**src/rtl/mul_pkg.sv**
```systemverilog
// rtl/mul_pkg.sv - shared opcodes, FSM state type and operand-sign helpers for mul_sign_wrapper
package mul_pkg;

  localparam logic [1:0] OP_MUL    = 2'b00;
  localparam logic [1:0] OP_MULH   = 2'b01;
  localparam logic [1:0] OP_MULHSU = 2'b10;
  localparam logic [1:0] OP_MULHU  = 2'b11;

  typedef enum logic [2:0] {
    ST_IDLE,
    ST_ABS,
    ST_START,
    ST_WAIT,
    ST_FIX,
    ST_DONE,
    ST_DRAIN
  } state_t;

  // rs1 is signed for MULH and MULHSU; rs2 only for MULH. MULW works on zero-extended halves.
  function automatic logic a_is_signed(input logic [1:0] op, input logic word);
    return !word && (op == OP_MULH || op == OP_MULHSU);
  endfunction

  function automatic logic b_is_signed(input logic [1:0] op, input logic word);
    return !word && (op == OP_MULH);
  endfunction

endpackage

```
**src/rtl/twos_negate.sv**
```systemverilog
// rtl/twos_negate.sv - two's complement negation (~x + 1) of a Width-bit value
module twos_negate #(
  parameter int Width = 64
) (
  input  logic [Width-1:0] x,
  output logic [Width-1:0] y
);

  assign y = ~x + Width'(1);

endmodule

```
**src/rtl/mul_sign_wrapper.sv**
```systemverilog
// rtl/mul_sign_wrapper.sv - RV64M signed front/back end around the unsigned 64x64->128 multiplier core
module mul_sign_wrapper
  import mul_pkg::*;
#(
  parameter int XLEN = 64
) (
  input  logic              clk,
  input  logic              rst_n,
  input  logic              valid_i,
  output logic              ready_o,
  input  logic [1:0]        op_i,
  input  logic              word_i,
  input  logic [XLEN-1:0]   a_i,
  input  logic [XLEN-1:0]   b_i,
  input  logic              flush_i,
  output logic              mul_start,
  output logic [XLEN-1:0]   mul_a,
  output logic [XLEN-1:0]   mul_b,
  input  logic              mul_done,
  input  logic [2*XLEN-1:0] mul_s,
  output logic              valid_o,
  input  logic              ready_i,
  output logic [XLEN-1:0]   res_o
);

  localparam int Half = XLEN / 2;

  state_t              state;
  logic [1:0]          op_q;
  logic                word_q;
  logic [XLEN-1:0]     a_q;
  logic [XLEN-1:0]     b_q;
  logic                neg_p;
  logic [2*XLEN-1:0]   p_q;

  logic                neg_a;
  logic                neg_b;
  logic [XLEN-1:0]     a_neg;
  logic [XLEN-1:0]     b_neg;
  logic [2*XLEN-1:0]   s_neg;
  logic [XLEN-1:0]     mag_a;
  logic [XLEN-1:0]     mag_b;
  logic [XLEN-1:0]     res_sel;

  twos_negate #(.Width(XLEN)) u_neg_a (
    .x (a_q),
    .y (a_neg)
  );

  twos_negate #(.Width(XLEN)) u_neg_b (
    .x (b_q),
    .y (b_neg)
  );

  twos_negate #(.Width(2*XLEN)) u_neg_p (
    .x (mul_s),
    .y (s_neg)
  );

  assign neg_a = a_q[XLEN-1] & a_is_signed(op_q, word_q);
  assign neg_b = b_q[XLEN-1] & b_is_signed(op_q, word_q);

  // The most negative value negates to itself, which is exactly its unsigned magnitude 2^(XLEN-1).
  always_comb begin
    mag_a = neg_a ? a_neg : a_q;
    mag_b = neg_b ? b_neg : b_q;
    if (word_q) begin
      mag_a = {{Half{1'b0}}, a_q[Half-1:0]};
      mag_b = {{Half{1'b0}}, b_q[Half-1:0]};
    end
  end

  always_comb begin
    res_sel = p_q[XLEN-1:0];
    if (word_q) begin
      res_sel = {{Half{p_q[Half-1]}}, p_q[Half-1:0]};
    end else if (op_q != OP_MUL) begin
      res_sel = p_q[2*XLEN-1:XLEN];
    end
  end

  always_ff @(posedge clk) begin
    if (!rst_n) begin
      state  <= ST_IDLE;
      op_q   <= OP_MUL;
      word_q <= 1'b0;
      a_q    <= '0;
      b_q    <= '0;
      neg_p  <= 1'b0;
      p_q    <= '0;
      mul_a  <= '0;
      mul_b  <= '0;
      res_o  <= '0;
    end else begin
      case (state)
        ST_IDLE: begin
          if (valid_i) begin
            op_q   <= op_i;
            word_q <= word_i;
            a_q    <= a_i;
            b_q    <= b_i;
            state  <= ST_ABS;
          end
        end
        ST_ABS: begin
          if (flush_i) begin
            state <= ST_IDLE;
          end else begin
            mul_a <= mag_a;
            mul_b <= mag_b;
            neg_p <= neg_a ^ neg_b;
            state <= ST_START;
          end
        end
        ST_START: begin
          state <= flush_i ? ST_IDLE : ST_WAIT;
        end
        ST_WAIT: begin
          // A flush that coincides with completion has nothing left to drain.
          if (flush_i && mul_done) begin
            state <= ST_IDLE;
          end else if (flush_i) begin
            state <= ST_DRAIN;
          end else if (mul_done) begin
            p_q   <= neg_p ? s_neg : mul_s;
            state <= ST_FIX;
          end
        end
        ST_FIX: begin
          if (flush_i) begin
            state <= ST_IDLE;
          end else begin
            res_o <= res_sel;
            state <= ST_DONE;
          end
        end
        ST_DONE: begin
          if (flush_i || ready_i) begin
            state <= ST_IDLE;
          end
        end
        ST_DRAIN: begin
          if (mul_done) begin
            state <= ST_IDLE;
          end
        end
        default: state <= ST_IDLE;
      endcase
    end
  end

  assign ready_o   = (state == ST_IDLE);
  assign valid_o   = (state == ST_DONE);
  assign mul_start = (state == ST_START);

endmodule

```
**config.mk**
```make
export PLATFORM = asap7
export DESIGN_NAME = mul_sign_wrapper
export DESIGN_NICKNAME = d
export VERILOG_FILES = /design/src/rtl/mul_pkg.sv /design/src/rtl/twos_negate.sv /design/src/rtl/mul_sign_wrapper.sv
export SDC_FILE = /design/constraint.sdc
export NUM_CORES = 1
export LEC_CHECK = 0
export ABC_AREA = 1
export CAP_MARGIN = 40
export CORE_ASPECT_RATIO = 0.9
export CORE_MARGIN = 1.2
export CORE_UTILIZATION = 40
export CORNER = BC
export DETAILED_ROUTE_END_ITERATION = 10
export DONT_BUFFER_PORTS = 1
export HOLD_SLACK_MARGIN = 6.0
export PLACE_DENSITY_LB_ADDON = 0.05
export SLEW_MARGIN = 10
export SYNTH_ARGS = -nofsm -noshare
export SYNTH_HDL_FRONTEND = slang
export SYNTH_SLANG_ARGS = --single-unit
```
**constraint.sdc**
```tcl
# times in ps, capacitances in fF
create_clock -name clk -period 570 [get_ports clk]
set_input_delay 0 -clock clk [delete_from_list [all_inputs] [get_ports clk]]
set_output_delay 0 -clock clk [all_outputs]
set_load 2 [all_outputs]
```
**asap7_excerpts/config.mk**
```make
# From asap7/config.mk (excerpt)
# The design's config.mk overrides what is set with ?=.
export DONT_USE_CELLS          = *x1p*_ASAP7* *xp*_ASAP7*
export DONT_USE_CELLS          += SDF* ICG*
export MIN_ROUTING_LAYER       ?= M2
export MIN_CLK_ROUTING_LAYER   ?= M4
export MAX_ROUTING_LAYER       ?= M7
```
**asap7_excerpts/tech.lef**
```lef
# From asap7/lef/asap7_tech_1x_201209.lef (excerpt)
LAYER M1
  TYPE ROUTING ;
  DIRECTION VERTICAL ;
  PITCH 0.036 ;
  WIDTH 0.018 ;
END M1
LAYER M2
  TYPE ROUTING ;
  DIRECTION HORIZONTAL ;
  WIDTH 0.018 ;
  PITCH 0.045 0.036 ;
END M2
LAYER M3
  TYPE ROUTING ;
  DIRECTION VERTICAL ;
  PITCH 0.036 ;
  WIDTH 0.018 ;
END M3
LAYER M4
  TYPE ROUTING ;
  DIRECTION HORIZONTAL ;
  PITCH 0.048 ;
  WIDTH 0.024 ;
END M4
LAYER M5
  TYPE ROUTING ;
  DIRECTION VERTICAL ;
  PITCH 0.048 ;
  WIDTH 0.024 ;
END M5
LAYER M6
  TYPE ROUTING ;
  DIRECTION HORIZONTAL ;
  PITCH 0.064 ;
  WIDTH 0.032 ;
END M6
LAYER M7
  TYPE ROUTING ;
  DIRECTION VERTICAL ;
  PITCH 0.064 ;
  WIDTH 0.032 ;
  TYPE ROUTING ;
  DIRECTION VERTICAL ;
END M7
# From asap7/lef/asap7sc7p5t_28_R_1x_220121a.lef (excerpt)
SITE asap7sc7p5t
  CLASS CORE ;
  SIZE 0.054 BY 0.270 ;
END asap7sc7p5t
```
**asap7_excerpts/setRC.tcl**
```tcl
# From asap7/setRC.tcl (excerpt)
# Resistance in kohm and capacitance in fF, per um of wire. Final timing uses extracted values instead.
set_layer_rc -layer M2 -resistance 4.62311E-02 -capacitance 1.84542E-01
set_layer_rc -layer M3 -resistance 3.63251E-02 -capacitance 1.53955E-01
set_layer_rc -layer M4 -resistance 2.03083E-02 -capacitance 1.89434E-01
set_layer_rc -layer M5 -resistance 1.93005E-02 -capacitance 1.71593E-01
set_layer_rc -layer M6 -resistance 1.18619E-02 -capacitance 1.76146E-01
set_layer_rc -layer M7 -resistance 1.25311E-02 -capacitance 1.47030E-01
set_wire_rc -signal -resistance 3.23151E-02 -capacitance 1.73323E-01
set_wire_rc -clock -resistance 5.13971E-02 -capacitance 1.44549E-01
```
**asap7_excerpts/cells.lib**
```liberty
/* Parts of the Liberty data used for synthesis and timing (excerpt, values as in the source).
   Cells: for some kinds of gate, the type with the most total area after synthesis of run 1. Some
   cells of the worst setup path after synthesis of run 1 are included. Delay tables are given for
   some arcs of that path, cut to the rows and columns near its slews and loads. The other tables
   are samples, cut to their first index points. All files have the units and conditions of the
   first. Everything else is left out. */
/* asap7/lib/NLDM/asap7sc7p5t_INVBUF_RVT_FF_nldm_220122.lib.gz */
library (asap7sc7p5t_INVBUF_RVT_FF_nldm_211120) {
  delay_model : table_lookup;
  capacitive_load_unit (1,ff);
  leakage_power_unit : "1pW";
  time_unit : "1ps";
  voltage_unit : "1V";
  nom_temperature : 0;
  nom_voltage : 0.77;
  operating_conditions (PVT_0P77V_0C) {
    process : 1;
    temperature : 0;
    voltage : 0.77;
  }
  lu_table_template (delay_template_7x7_x1) {
    variable_1 : input_net_transition;
    variable_2 : total_output_net_capacitance;
  }
  cell (INVx2_ASAP7_75t_R) {
    area : 0.05832;
    pin (Y) {
      direction : output;
      function : "!A";
      timing () {
        related_pin : "A";
        timing_sense : negative_unate;
        timing_type : combinational;
        cell_fall (delay_template_7x7_x1) {
          index_1 ("10, 20, 40, 80");
          index_2 ("1.44, 2.88, 5.76");
          values ( \
            "5.5889, 7.70026, 11.1566", \
            "7.02784, 9.84565, 14.151", \
            "8.81972, 12.6278, 18.3764", \
            "10.8972, 15.9492, 23.5895" \
          );
        }
      }
    }
    pin (A) {
      direction : input;
      capacitance : 1.32045;
    }
  }
}
/* asap7/lib/NLDM/asap7sc7p5t_OA_RVT_FF_nldm_211120.lib.gz */
library (asap7sc7p5t_OA_RVT_FF_nldm_211120) {
  lu_table_template (delay_template_7x7_x1) {
    variable_1 : input_net_transition;
    variable_2 : total_output_net_capacitance;
  }
  cell (OA21x2_ASAP7_75t_R) {
    area : 0.10206;
    pin (Y) {
      direction : output;
      function : "(A1 * B) + (A2 * B)";
      timing () {
        related_pin : "A1";
        timing_sense : positive_unate;
        timing_type : combinational;
        cell_rise (delay_template_7x7_x1) {
          index_1 ("5, 10");
          index_2 ("1.44, 2.88");
          values ( \
            "15.7801, 18.3333", \
            "17.2546, 19.8084" \
          );
        }
      }
    }
    pin (A1) {
      direction : input;
      capacitance : 0.618357;
    }
    pin (A2) {
      direction : input;
      capacitance : 0.64849;
    }
    pin (B) {
      direction : input;
      capacitance : 0.636321;
    }
  }
}
/* asap7/lib/NLDM/asap7sc7p5t_SIMPLE_RVT_FF_nldm_211120.lib.gz */
library (asap7sc7p5t_SIMPLE_RVT_FF_nldm_250407) {
  lu_table_template (delay_template_7x7) {
    variable_1 : input_net_transition;
    variable_2 : total_output_net_capacitance;
  }
  cell (NAND2x1_ASAP7_75t_R) {
    area : 0.08748;
    cell_leakage_power : 73.0228;
    leakage_power () {
      value : 73.0228;
    }
    pin (Y) {
      direction : output;
      function : "(!A) + (!B)";
    }
    pin (A) {
      direction : input;
      capacitance : 1.07898;
    }
    pin (B) {
      direction : input;
      capacitance : 1.08055;
    }
  }
  cell (NAND2x2_ASAP7_75t_R) {
    area : 0.1458;
    pin (Y) {
      direction : output;
      function : "(!A) + (!B)";
      timing () {
        related_pin : "B";
        timing_sense : negative_unate;
        timing_type : combinational;
        cell_rise (delay_template_7x7) {
          index_1 ("20, 40, 80");
          index_2 ("5.76, 11.52, 23.04");
          values ( \
            "17.418, 25.23, 40.6147", \
            "22.9483, 32.1045, 47.5638", \
            "30.8732, 42.9056, 61.3501" \
          );
        }
      }
    }
    pin (A) {
      direction : input;
      capacitance : 2.09909;
    }
    pin (B) {
      direction : input;
      capacitance : 2.22176;
    }
  }
  cell (NOR2x1_ASAP7_75t_R) {
    area : 0.08748;
    cell_leakage_power : 45.8729;
    leakage_power () {
      value : 45.8729;
    }
    pin (Y) {
      direction : output;
      function : "(!A * !B)";
      timing () {
        related_pin : "B";
        timing_sense : negative_unate;
        timing_type : combinational;
        cell_fall (delay_template_7x7) {
          index_1 ("10, 20, 40");
          index_2 ("2.88, 5.76");
          values ( \
            "12.5792, 19.3799", \
            "15.6103, 22.5113", \
            "20.0074, 28.5541" \
          );
        }
      }
    }
    pin (A) {
      direction : input;
      capacitance : 1.08944;
    }
    pin (B) {
      direction : input;
      capacitance : 1.10419;
    }
  }
  cell (XOR2x2_ASAP7_75t_R) {
    area : 0.16038;
    pin (Y) {
      direction : output;
      function : "(A * !B) + (!A * B)";
      timing () {
        related_pin : "A";
        timing_sense : non_unate;
        timing_type : combinational;
        cell_rise (delay_template_7x7) {
          index_1 ("10, 20, 40");
          index_2 ("1.44, 2.88");
          values ( \
            "24.9618, 27.5928", \
            "27.5547, 30.1879", \
            "31.3886, 34.001" \
          );
        }
      }
    }
    pin (A) {
      direction : input;
      capacitance : 0.995826;
    }
    pin (B) {
      direction : input;
      capacitance : 1.08174;
    }
  }
}
/* asap7/lib/NLDM/asap7sc7p5t_SEQ_RVT_FF_nldm_220123.lib */
library (asap7sc7p5t_SEQ_RVT_FF_nldm_220123) {
  lu_table_template (delay_template_7x7) {
    variable_1 : input_net_transition;
    variable_2 : total_output_net_capacitance;
  }
  power_lut_template (passive_power_template_7x1) {
    variable_1 : input_transition_time;
  }
  cell (DFFHQNx1_ASAP7_75t_R) {
    area : 0.2916;
    leakage_power () {
      value : 150.698;
    }
    pin (QN) {
      direction : output;
      function : "IQN";
      timing () {
        related_pin : "CLK";
        timing_sense : non_unate;
        timing_type : rising_edge;
        cell_fall (delay_template_7x7) {
          index_1 ("5, 10");
          index_2 ("5.76, 11.52, 23.04");
          values ( \
            "50.4255, 65.2031, 92.4605", \
            "51.954, 66.7169, 93.9906" \
          );
        }
      }
    }
    pin (CLK) {
      direction : input;
      capacitance : 0.52201;
      internal_power () {
        when : "(!D * !QN)";
        fall_power (passive_power_template_7x1) {
          index_1 ("5, 10, 20");
          values ( \
            "0.729938, 0.724046, 0.718802" \
          );
        }
      }
    }
    pin (D) {
      direction : input;
      capacitance : 0.62135;
    }
    ff (IQN,IQNN) {
      clocked_on : "CLK";
      next_state : "!D";
    }
  }
}
```
### Word-level counts from Yosys, hierarchy flattened

Cells that the tools add are included.

| word-level totals | value |
|---|---|
| register bits | 455 |
| bits in latches | 0 |
| memory bits (writable) | 0 |
| bits in read-only memories | 0 |
| output and inout bits | 195 |
| word-level logic and storage cells | 63 |
| memories kept | 0 |

| cells by class | value |
|---|---|
| $add $sub $neg | 3 |
| multiply operators | 0 |
| div/mod/pow operators | 0 |
| $lt $le $gt $ge | 0 |
| eq/ne operators | 12 |
| shift-type cells | 0 |
| multiplexer cells | 17 |
| bitwise gates (word level) | 8 |
| reduce and logical (&&, ||, !) cells | 13 |

Operators with widths:

| cell | count |
|---|---|
| 2-to-1 mux 64 bit | 6 |
| adder 128 x 1 -> 128 bit (second input constant) | 1 |
| adder 64 x 1 -> 64 bit (second input constant) | 2 |
| 2-to-1 mux 128 bit | 1 |
| inverter 128 bit | 1 |
| inverter 64 bit | 2 |
| 2-to-1 mux 3 bit | 7 |
| one-hot mux 3 bit (7 select lines) | 1 |
| equality test 3 bit (second input constant) | 3 |
| AND reduction 4 bit | 2 |
| equality test 3 x 2 -> 1 bit (second input constant) | 2 |
| AND reduction 2 bit | 3 |
| 2-to-1 mux 2 bit | 2 |
| != test 2 bit (second input constant) | 2 |
| != test 4 bit (second input constant) | 1 |
| equality test 3 x 1 -> 1 bit (second input constant) | 1 |
| logical AND 1 bit | 3 |
| logical NOT 3 bit | 1 |
| AND 1 bit | 2 |
| equality test 2 x 1 -> 1 bit (second input constant) | 1 |
| equality test 2 bit (second input constant) | 1 |
| logical OR 1 bit | 2 |
| != test 2 x 1 -> 1 bit (second input constant) | 1 |
| inverter 1 bit | 2 |
| 3 further kinds | 3 |

### Longest topological paths before layout

Gate-level depths: netlist of run 1.

| logic depth | value |
|---|---|
| depth after elaboration | 6 |
| mapped depth | 12 |

### Hierarchy

Synthesis of run 1 repeated with hierarchy kept, for this count alone.

| unflattened totals | value |
|---|---|
| cells, all modules | 4468 |
| area, all modules | 500.721 um^2 |

Modules (own cells, without submodules):

| module | instances | cells each | area each (um^2) | seq. area each (um^2) |
|---|---|---|---|---|
| mul_sign_wrapper | 1 | 2769 | 337.396 | 132.678 |
| twos_negate at u_neg_p | 1 | 885 | 86.051 | 0.000 |
| twos_negate at u_neg_a ... | 2 | 407 | 38.637 | 0.000 |

### Worst setup path before layout of run 1

Ideal clock, no wire load.

| timing path | value |
|---|---|
| kind | reg2reg |
| start point | register word_q |
| end point | register mul_b[30] |
| setup time | 15.1 ps |
| data arrival time | 220.8 ps |
| data required time | 554.9 ps |
| setup slack | 334.1 ps |
| stages on the path, launching flop included | 10 |
| buffers on the path | 2 |
| cells stage by stage | DFFHQNx1 > INVx2 > NOR2x1 > NAND2x2 > INVx2 > BUFx3 > BUFx3 > NAND2x1 > XOR2x2 > OA21x2 |

| on the way | value |
|---|---|
| longest elaborated chain between the ends | 5 |

RTL lines:

| item | line | text |
|---|---|---|
| start, declared | mul_sign_wrapper.sv:30 | `logic word_q;` |
| start signal, assigned | mul_sign_wrapper.sv:99 | `word_q <= word_i;` |
| logical NOT 1 bit | mul_pkg.sv:25 | `return !word && (op == OP_MULH);` |
| logical AND 1 bit | mul_pkg.sv:25 |  |
| AND 1 bit | mul_sign_wrapper.sv:61 | `assign neg_b = b_q[XLEN-1] & b_is_signed(op_q, word_q);` |
| 2-to-1 mux 64 bit | mul_sign_wrapper.sv:66 | `mag_b = neg_b ? b_neg : b_q;` |
| 2-to-1 mux 64 bit (*) | mul_sign_wrapper.sv:67 | `if (word_q) begin` |
| end signal, assigned | mul_sign_wrapper.sv:110 | `mul_b <= mag_b;` |
| end, declared | mul_sign_wrapper.sv:18 | `output logic [XLEN-1:0] mul_b,` |

Every way passes the cells marked *; elsewhere a longest branch is shown, timed or not.
A chain may end at the register's enable or synchronous reset.

### Final worst setup path of run 1

| timing path | value |
|---|---|
| start point | register state[0] |
| end point | register p_q[76] |

| on the way | value |
|---|---|
| longest elaborated chain between the ends | 2 |

RTL lines:

| item | line | text |
|---|---|---|
| start, declared | mul_sign_wrapper.sv:28 | `state_t state;` |
| start signal, assigned | mul_sign_wrapper.sv:116 | `state <= flush_i ? ST_IDLE : ST_WAIT;` |
| equality test 3 x 2 -> 1 bit | mul_sign_wrapper.sv:95 | `case (state)` |
| AND reduction 4 bit (no line) | - |  |
| end signal, assigned | mul_sign_wrapper.sv:125 | `p_q <= neg_p ? s_neg : mul_s;` |
| end, declared | mul_sign_wrapper.sv:34 | `logic [2*XLEN-1:0] p_q;` |

No other way between the ends.

### Use of the excerpt's cells after synthesis of run 1

Instances and area:

| cell type | count | area (um^2) |
|---|---|---|
| DFFHQNx1 | 455 | 132.678 |
| NAND2x1 | 733 | 64.123 |
| NOR2x1 | 538 | 47.064 |
| OA21x2 | 167 | 17.044 |
| XOR2x2 | 79 | 12.670 |
| NAND2x2 | 4 | 0.583 |
| INVx2 | 3 | 0.175 |
| types not in the excerpt (26) | 1752 | 168.559 |
| total | 3731 | 442.897 |

### Worst setup path after synthesis of run 1, arc by arc

Ideal clock, no wire load.

| start of the path | value |
|---|---|
| kind | reg2reg |
| clock arrival at the launching flip-flop | 0.0 ps |

Arcs:

| cell type | arc | edge in and out | input slew (ps) | fanout | load (fF) | arc delay (ps) | arrival at the output (ps) |
|---|---|---|---|---|---|---|---|
| DFFHQNx1 | CLK -> QN | rise -> fall | 0.0 | 6 | 6.23 | 50.1 | 50.1 |
| INVx2 | A -> Y | fall -> rise | 40.4 | 6 | 4.09 | 17.6 | 67.7 |
| NOR2x1 | B -> Y | rise -> fall | 21.5 | 2 | 3.60 | 17.7 | 85.4 |
| NAND2x2 | B -> Y | fall -> rise | 24.3 | 7 | 6.21 | 19.2 | 104.7 |
| INVx2 | A -> Y | rise -> fall | 26.5 | 6 | 5.70 | 15.4 | 120.1 |
| BUFx3 | A -> Y | fall -> fall | 19.4 | 10 | 9.33 | 24.0 | 144.1 |
| BUFx3 | A -> Y | fall -> fall | 18.6 | 10 | 10.16 | 24.4 | 168.6 |
| NAND2x1 | A -> Y | fall -> rise | 19.9 | 1 | 0.92 | 12.9 | 181.5 |
| XOR2x2 | A -> Y | rise -> rise | 13.8 | 1 | 0.61 | 24.4 | 205.9 |
| OA21x2 | A1 -> Y | rise -> rise | 7.0 | 1 | 0.62 | 14.9 | 220.8 |

| end of the path | value |
|---|---|
| data arrival time | 220.8 ps |
| data required time | 554.9 ps |
| setup slack | 334.1 ps |

==> metrics.txt, run 1 <==
status finished with violations; failing checks hold timing; Final Hold Vio Count 34; sequential power share 0.359; leakage 376 nW; DIE WIDTH approximately 37 µm; Synth Warn # 1; crit path max fanout 84; Startpoint Class register; hold_ws -23.8 ps; Int Pwr 0.00266 W; setup violators final 0; Synthesized Nets ~4,000; Wirelength per Cell around 2.6 µm; area of the mapped netlist ~440 µm²; Worst Tran Pin Value approximately 240 ps; Hold Buf Count CTS approximately 780; Max IR drop VDD roughly 2900 µV; power per cell area 6920 nW/µm²; largest net degree at the start of global routing 158; Arrival @ worst endpoint about 560 ps; total core area 1100 µm²; Non-Filler Instances between 5,000 and 6,000; Bufs on Longest Clock Path 3; FMAX approximately 2.0 GHz; synthesized instance count between 3,000 and 4,000; CTS Buf Count 26; max-cap check violation count 0; synth unique cells 33; Worst Setup End Kind register; die height ~34 µm; R2R cell count 12; Initial Util 0.404; #FFs+latches synth 455; dpl hpwl 10.7 mm; DRC Markers 0; Net Sw Power around 0.0013 W; Port Buffers 0; Vias around 39,000; switching share of power 0.336; class of the most critical setup path register to register; Total Wirelength approximately 15 mm; Setup TNS 0 ps; Placed Cells between 3,000 and 4,000; type of the tightest min-delay check input port to register; Gate power share 0.375; Hold Path Stages 6; nets around 5,600; layout cell share with drive strength beyond 1 0.455; antenna fix cells 0; root buffer cell BUFx8; synthesis-to-layout area growth 31.0%; clk sinks roughly 460; Worst-Skew Late Latency approximately 80 ps; critical path data required time 639 ps; H-tree levels 1; overall routing resource usage 0.126; min cycle time layout 491 ps; Fin Clk Skew 10.9 ps; GRT overflow 0; DRT iter0 DRCs ~580; Max-slew headroom 0.260; row cnt roughly 120; Post-CTS Setup Repair Bufs 0; Slew Viols, Final 0; TritonCTS clock tree built; Finished Core Util 0.529; Tcrit/Tclk final 0.861; Clock transition at path regs approximately 14 ps; first-pass GRT wire length 19.8 mm; unrepaired setup endpoints after global routing false; Clk network pwr share 0.266; full die area 1270 µm²; routed vias/inst 6.95; Seq/Total Area, Yosys 0.300; TritonRoute pass-1 iters 4; I/O pins 460; Syn Area/Cell about 0.12 µm²; post-route ant nets 0; vias in the first global route ~32,000; GP Congestion 0.616
[power groups by stage]
stage | Clock, W | Combinational [W] | Sequential, W
floorplan | 0 | 0.000974 | 0.00145
global placement | 0 | 0.00106 | 0.00148
detailed placement | 0 | 0.00107 | 0.00148
CTS | 0.00108 | 0.00127 | 0.00144
global route | 0.00111 | 0.00156 | 0.00144
finish | 0.00107 | 0.00150 | 0.00144
[synthesized netlist by cell type]
| cell | number | area, µm² |
|---|---|---|
| AND2x2 | 60 | 5.25 |
| AO21x1 | 228 | 19.9 |
| NOR2x1 | 538 | 47.1 |
| AND3x1 | 29 | 2.54 |
| OA21x2 | 167 | 17.0 |
| BUFx3 | 15 | 1.31 |
| AOI211x1 | 1 | 0.175 |
| NAND3x2 | 1 | 0.292 |
| AOI221x1 | 33 | 6.74 |
| INVx1 | 335 | 14.7 |
| AO31x2 | 1 | 0.233 |
| OR5x1 | 1 | 0.117 |
| XNOR2x2 | 64 | 10.3 |
| NOR3x1 | 15 | 2.41 |
| BUFx2 | 187 | 13.6 |
| OA211x2 | 165 | 19.2 |
| OR2x2 | 60 | 5.25 |
| OR3x1 | 8 | 0.700 |
| NOR2x2 | 4 | 0.583 |
| BUFx5 | 1 | 0.117 |
| DFFHQNx1 | 455 | 133 |
| OR4x1 | 4 | 0.408 |
| NAND2x2 | 4 | 0.583 |
| XOR2x2 | 79 | 12.7 |
| BUFx6f | 3 | 0.437 |
| AOI21x1 | 338 | 39.4 |
| INVx3 | 1 | 0.0729 |
| NAND2x1 | 733 | 64.1 |
| AND4x1 | 14 | 1.43 |
| NAND3x1 | 35 | 5.61 |
| OAI21x1 | 143 | 16.7 |
| INVx2 | 3 | 0.175 |
| XNOR2x1 | 6 | 1.05 |
[flip-flops by register name (all words and copies together) (netlist names)]
register  cells
op_q          2
res_o        64
state         3
b_q          64
a_q          64
word_q        1
neg_p         1
mul_b        64
p_q         128
mul_a        64
[worst max-delay path: stages (launching register included)]
cell	delay, ps
DFFHQNx1	54
INVx1	16
NAND2x1	22
NOR2x1	20
AND3x4	42
INVx3	91
BUFx6f	41
AOI21x1	17
BUFx2	21
AOI21x1	9
BUFx2	14
BUFx2	13
BUFx2	12
[logic make-up (layout without fill, tap and decap cells)]
group	count (synthesis)	count (layout)	synth area share
xor gates and xnor gates	149	149	0.0542
DFF	455	455	0.300
buffers and inverters	545	2149	0.0686
AOI/OAI and AO/OA	1076	1076	0.270
and+or+nand+nor	1506	1506	0.308
[cell type report]
type,count,area (µm²)
Fill cell,6062,516
Multi-Input combinational cell,2731,280
Clock inverter,5,0.437
Clock buffer,42,12.0
Sequential cell,455,133
Inverter,339,15.0
Tap cell,291,8.49
Timing Repair Buffer,1763,132
[placed cells by master (no fill, tap or decap), drive strengths merged]
| cell type | Yosys | routed |
|---|---|---|
| OA21 | 167 | 167 |
| XNOR2 | 70 | 70 |
| NAND2 | 737 | 737 |
| AO21 | 228 | 228 |
| NOR3 | 15 | 15 |
| OR4 | 4 | 4 |
| OA211 | 165 | 165 |
| AOI211 | 1 | 1 |
| OR5 | 1 | 1 |
| INV | 339 | 344 |
| AND2 | 60 | 60 |
| XOR2 | 79 | 79 |
| AOI21 | 338 | 338 |
| NAND3 | 36 | 36 |
| AND4 | 14 | 14 |
| OR2 | 60 | 60 |
| AOI221 | 33 | 33 |
| DFFHQN | 455 | 455 |
| AO31 | 1 | 1 |
| BUF | 206 | 1805 |
| NOR2 | 542 | 542 |
| AND3 | 29 | 29 |
| OAI21 | 143 | 143 |
| OR3 | 8 | 8 |
[layer usage]
layer  GRT usage  wire, µm  vias to the layer above  share of wire
M1             -         -                    15300              -
M2         0.279      5400                    21400           0.37
M3         0.267      7420                     2069           0.51
M4        0.0358      1220                      400          0.084
M5        0.0295       536                        2          0.037
M6             0         0                        2              0
M7             0         5                        -        0.00034
[metrics by stage]
step           power, W  instance area, µm²  worst slack, ps  hold WS, ps
2_1_floorplan   0.00242                 443              334         4.28
3_3_place_gp    0.00254                 440              160         5.07
3_5_place_dp    0.00255                 441              177         5.47
4_1_cts         0.00379                 511              157        -59.3
5_1_grt         0.00412                 580             75.2        -27.0
6_report        0.00401                 580             79.3        -23.8
[path summary, 6_finish.rpt]
path	endpoint	slack, ps	start
setup / recovery	p_q[76]	79	state[0]
hold / removal	p_q[119]	-24	mul_s[119]
setup reg to reg	p_q[76]	79	state[0]
hold reg to reg	mul_a[0]	37	mul_a[0]
Note: power is estimated with default switching activity, not from simulation.
==> run 2, diff against run 1 <==
CORE_ASPECT_RATIO = 1.2   (was 0.9)
CORE_UTILIZATION = 45   (was 40)
SLEW_MARGIN = 15   (was 10)
==> metrics.txt, run 2 (synthesis results as in run 1) <==
Max-slew headroom 0.302 (+0.0423); Top reg by flops p_q; max reg flops 128 (unchanged); Placed Cells 3,878 (+0.60%); Clock transition at path regs 19 ps (+4 ps); DIE WIDTH 31.0 µm (-17%); most frequent cells in the layout BUFx2 (1,730), NAND2x1 (732), NOR2x1 (537); power per cell area 6790 nW/µm² (-1.8%); I/O pins 460 (unchanged); leakage 378 nW (+0.42%); Fin Clk Skew 9.46 ps (-1.43 ps); post-route ant nets 0 (unchanged); die height 36.8 µm (+8.2%); M4 routed WL 1.21 mm (-0.66%); Worst Setup End Kind register; DRT iter0 DRCs 682 (+19%); Clk network pwr share 0.256 (-0.010); status finished with violations; slowest stage delay, CP 92 ps (about the same); hold_ws -0.929 ps (+22.9 ps); Tcrit/Tclk final 0.761 (-0.0995); TritonCTS clock tree built; Initial Util 0.456 (+0.0516); Net Sw Power 0.00135 W (-0.15%); routed vias/inst 6.96 (about the same); Arrival @ worst endpoint 496 ps (-64 ps); Final Hold Vio Count 3 (-91%); min cycle time layout 434 ps (-56.7 ps); antenna fix cells 0 (unchanged); H-tree levels 1 (unchanged); Finished Core Util 0.598 (+0.0691); M3 wire length 7.72 mm (+4.1%); register area 133 µm² (unchanged); synthesis-to-layout area growth 31.3%; sequential power share 0.365 (+0.006); unrepaired setup endpoints after global routing false; Port Buffers 0 (unchanged); failing checks hold timing; Multi-input gate area 280 µm² (unchanged); Wirelength per Cell 2.59 µm (about the same); Post-CTS Setup Repair Bufs 0 (unchanged); overall routing resource usage 0.140 (+0.0142); root buffer cell BUFx8; critical path data required time 632 ps (-7 ps); clk sinks 455 (unchanged); crit path max fanout 34 (-60%); type of the tightest min-delay check input port to register; vias in the first global route 32,400 (+1.5%); dpl hpwl 10.5 mm (-1.4%); Slowest-stage cell, CP INVx2; nets 5,585 (+0.072%); first-pass GRT wire length 19.7 mm (-0.43%); Max IR drop VDD 3650 µV (+26%); Worst Tran Pin Value 223 ps (-13.6 ps); Slew Viols, Final 0 (unchanged); worst-path cell chain INVx2 -> NOR2x1 -> NAND2x2 -> BUFx3 -> INVx2 -> OAI21x1 -> NAND2x1 -> OR2x2 -> AND2x2 -> OAI21x1 -> AOI21x1; Int Pwr 0.00260 W (-2.3%); row cnt 126 (+8.6%); GRT overflow 0 (unchanged); Non-Filler Instances 5,653 (+0.48%); Setup TNS 0 ps (unchanged); wl on M2 5.00 mm (-7.3%); GP Congestion 0.640 (+3.9%); Startpoint Class register; DRC Markers 0 (unchanged); largest net degree at the start of global routing 223 (+41%); layout cell share with drive strength beyond 1 0.455 (about the same); overall power 0.00395 W (-1.6%); CTS Buf Count 25 (-3.8%); TritonRoute pass-1 iters 4 (unchanged); Vias 39,300 (+0.53%); WP buf/inv 3 (-4); switching share of power 0.341 (+0.00493); most common cell after layout, fill and taps aside BUFx2; max-cap check violation count 0 (unchanged); critical path's top delay family buffers and inverters; Worst-Skew Late Latency 80 ps (-2 ps); FMAX 2.30 GHz (+13%); full die area 1140 µm² (-10%); class of the most critical setup path register to register; Hold Buf Count CTS 785 (+0.26%); Total Wirelength 14.6 mm (+0.47%); Gate power share 0.379 (+0.004); total core area 972 µm² (-11%); setup violators final 0 (unchanged); Bufs on Longest Clock Path 3 (unchanged); FILL cells 5,221 (-14%)
run 2: cell types whose count changed in the layout (fill, tap and decap cells not counted), sizes merged:
| cell | delta |
|---|---|
| CKINVDC | +2 |
| INV | -2 |
| BUF | +2 |
run 2: per-stage QoR:
stage                     area (µm²)  worst slack [ps]
after floorplan                  443               334
after global placement           440               108
after detailed placement         443               143
after CTS                        512               143
after global routing             582               118
final                            582               136
run 2: power by group through the flow:
stage               clock, W  sequential, W  combinational (W)
finish               0.00101        0.00144            0.00150
global route         0.00105        0.00145            0.00155
CTS                  0.00102        0.00144            0.00127
detailed placement         0        0.00148            0.00107
global placement           0        0.00148            0.00106
floorplan                  0        0.00145           0.000974
run 2: worst register-to-register path: cells and delay by family (launching register included):
| kind | cells | stage delay, ps |
|---|---|---|
| buffers and inverters | 3 | 194 |
| AND/OR/NAND/NOR | 5 | 111 |
| AO/OA/AOI/OAI | 3 | 56 |
| flip-flops | 1 | 60 |
run 2: layout make-up:
type	count	share of cell area
clock inverter	5	0.00155
multi-input combinational	2731	0.482
tap	316	0.0158
inverter	339	0.0258
sequential	455	0.228
timing repair buffer	1768	0.228
clock buffer	39	0.0187
run 2: routing by layer:
layer / GRT usage / vias up / share of wire
M1: - / 15300 / -
M2: 0.286 / 21500 / 0.34
M3: 0.311 / 2157 / 0.53
M4: 0.0383 / 410 / 0.083
M5: 0.0414 / 2 / 0.047
M6: 0 / 2 / 0
M7: 0 / - / 0.00082
run 2: path summary, 6_finish.rpt:
path	end	slack (ps)	from	cells after the start
setup / recovery	mul_b[37]	136	word_q	11
hold / removal	b_q[29]	-0.9	b_i[29]	7
setup reg to reg	mul_b[37]	136	word_q	11
hold reg to reg	mul_a[0]	37	mul_a[0]	1
==> run 3, diff against run 2 <==
clock period = 367 ps   (was 570 ps; I/O delays follow)
==> metrics.txt, run 3 (synthesis results as in run 1) <==
status finished with violations; failing checks hold timing; FMAX 3.10 GHz (+35%); row cnt 126 (unchanged); TritonRoute pass-1 iters 5 (+1); switching share of power 0.340 (-0.000891); Finished Core Util 0.600 (+0.00177); Placed Cells 3,898 (+0.52%); Clk network pwr share 0.265 (+0.009); Int Pwr 0.00410 W (+58%); CTS Buf Count 26 (+4.0%); setup violators final 0 (unchanged); Total Wirelength 14.5 mm (-1.1%); Vias 39,400 (+0.13%); Tcrit/Tclk final 0.879 (+0.117); DRC Markers 0 (unchanged); unrepaired setup endpoints after global routing false; min cycle time layout 322 ps (-111 ps); DRT iter0 DRCs 614 (-10%); GP Congestion 0.646 (+0.98%); reg2reg setup slack 45 ps (-92 ps); overall routing resource usage 0.139 (-0.00152); RR Endpoint p_q[19]; hold_ws -25.0 ps (-24.1 ps); Setup TNS 0 ps (unchanged); Initial Util 0.456 (unchanged); vias in the first global route 32,400 (-0.056%); FILL cells 5,377 (+3.0%); power per cell area 10,700 nW/µm² (+57%); Worst Setup End Kind register; Top reg by flops p_q; Non-Filler Instances 5,687 (+0.60%); class of the most critical setup path register to register; sequential power share 0.360 (-0.005); Startpoint Class register; Final Hold Vio Count 6 (+3); root buffer cell BUFx8; Worst-Skew Late Latency 80 ps (about the same); type of the tightest min-delay check input port to register; critical path data required time 434 ps (-198 ps); register area 133 µm² (unchanged); max-cap check violation count 0 (unchanged); routed vias/inst 6.93 (-0.47%); Post-CTS Setup Repair Bufs 0 (unchanged); dpl hpwl 10.4 mm (-1.2%); DIE WIDTH 31.0 µm (unchanged); post-route ant nets 0 (unchanged); clk sinks 455 (unchanged); R2R Path Start state[0]; Max-slew headroom 0.230 (-0.0724); TritonCTS clock tree built; first-pass GRT wire length 19.6 mm (-0.60%); leakage 378 nW (about the same); full die area 1140 µm² (unchanged); antenna fix cells 0 (unchanged); Hold Crit Start mul_s[62]; H-tree levels 1 (unchanged); Port Buffers 0 (unchanged); Hold EP p_q[62]; Fin Clk Skew 10.1 ps (+0.595 ps); total core area 972 µm² (unchanged); R2R cell count 8 (-3); dpl ws 88.0 ps (-55.5 ps); Net Sw Power 0.00211 W (+57%); Worst Tran Pin Value 247 ps (+23.2 ps); most frequent cells in the layout BUFx2 (1,740), NAND2x1 (732), NOR2x1 (537); max reg flops 128 (unchanged); die height 36.8 µm (unchanged); I/O pins 460 (unchanged); Setup WS post-layout 44.5 ps (-91.5 ps); Max IR drop VDD 5220 µV (+43%); crit path max fanout 51 (+50%); Hold Buf Count CTS 791 (+0.76%); Hold Path Stages 5 (-2); GRT overflow 0 (unchanged); Gate power share 0.375 (-0.004); Slew Viols, Final 0 (unchanged); Multi-input gate area 280 µm² (unchanged); nets 5,617 (+0.57%); Arrival @ worst endpoint 389 ps (-107 ps); Bufs on Longest Clock Path 3 (unchanged); largest net degree at the start of global routing 178 (-20%); most common cell after layout, fill and taps aside BUFx2; synthesis-to-layout area growth 31.7%; Wirelength per Cell 2.55 µm (-1.7%); layout cell share with drive strength beyond 1 0.458 (+0.00345); Clock transition at path regs 15 ps (-3 ps)
[run 3: changes by cell type in the layout (fill, tap and decap cells not counted), sizes merged]
cell / before / now
BUF: 1807 / 1840
CKINVDC: 2 / 1
INV: 342 / 344
[run 3: per-stage QoR]
stage                     total power, W  instance area, µm²
after global placement           0.00395                 443
final                            0.00621                 583
after global routing             0.00637                 583
after detailed placement         0.00396                 444
after CTS                        0.00586                 514
after floorplan                  0.00376                 443
[run 3: worst max-delay path, stage by stage, from the launching register on]
cell and delay, ps:
DFFHQNx1 53, INVx1 15, NAND2x1 21, NOR2x1 21
AND3x4 25, BUFx6f 25, BUFx16f 28, AOI21x1 25
BUFx2 19
[run 3: worst max-delay path by stage]
stage                     startpoint         to  slack [ps]  depth (start not counted)
after CTS                    op_q[1]  mul_b[37]          75                         10
final                       state[0]    p_q[19]          45                          8
after floorplan               word_q  mul_b[30]         131                          9
after global routing        state[0]   p_q[123]          39                         14
after detailed placement      word_q  mul_b[37]          88                         10
after global placement        word_q  mul_b[37]          93                         10
[run 3: cell type report]
class                   count  area share
clock buffers              41      0.0199
clock inverters             6     0.00150
inverters                 339      0.0257
multi-input cells        2731       0.480
flip-flops and latches    455       0.227
well taps                 316      0.0158
repair buffers           1799       0.230
[run 3: routing by layer]
metal / GRT usage / wire length, µm
M7: 0 / 0
M6: 0 / 0
M5: 0.0348 / 557
M4: 0.0345 / 1200
M3: 0.313 / 7790
M2: 0.285 / 4940
[run 3: power by group through the flow]
stage	Sequential [W]	Clock, W	Combinational (W)
finish	0.00223	0.00165	0.00233
global route	0.00224	0.00171	0.00242
CTS	0.00224	0.00166	0.00197
detailed placement	0.00230	0	0.00166
global placement	0.00230	0	0.00165
floorplan	0.00225	0	0.00151
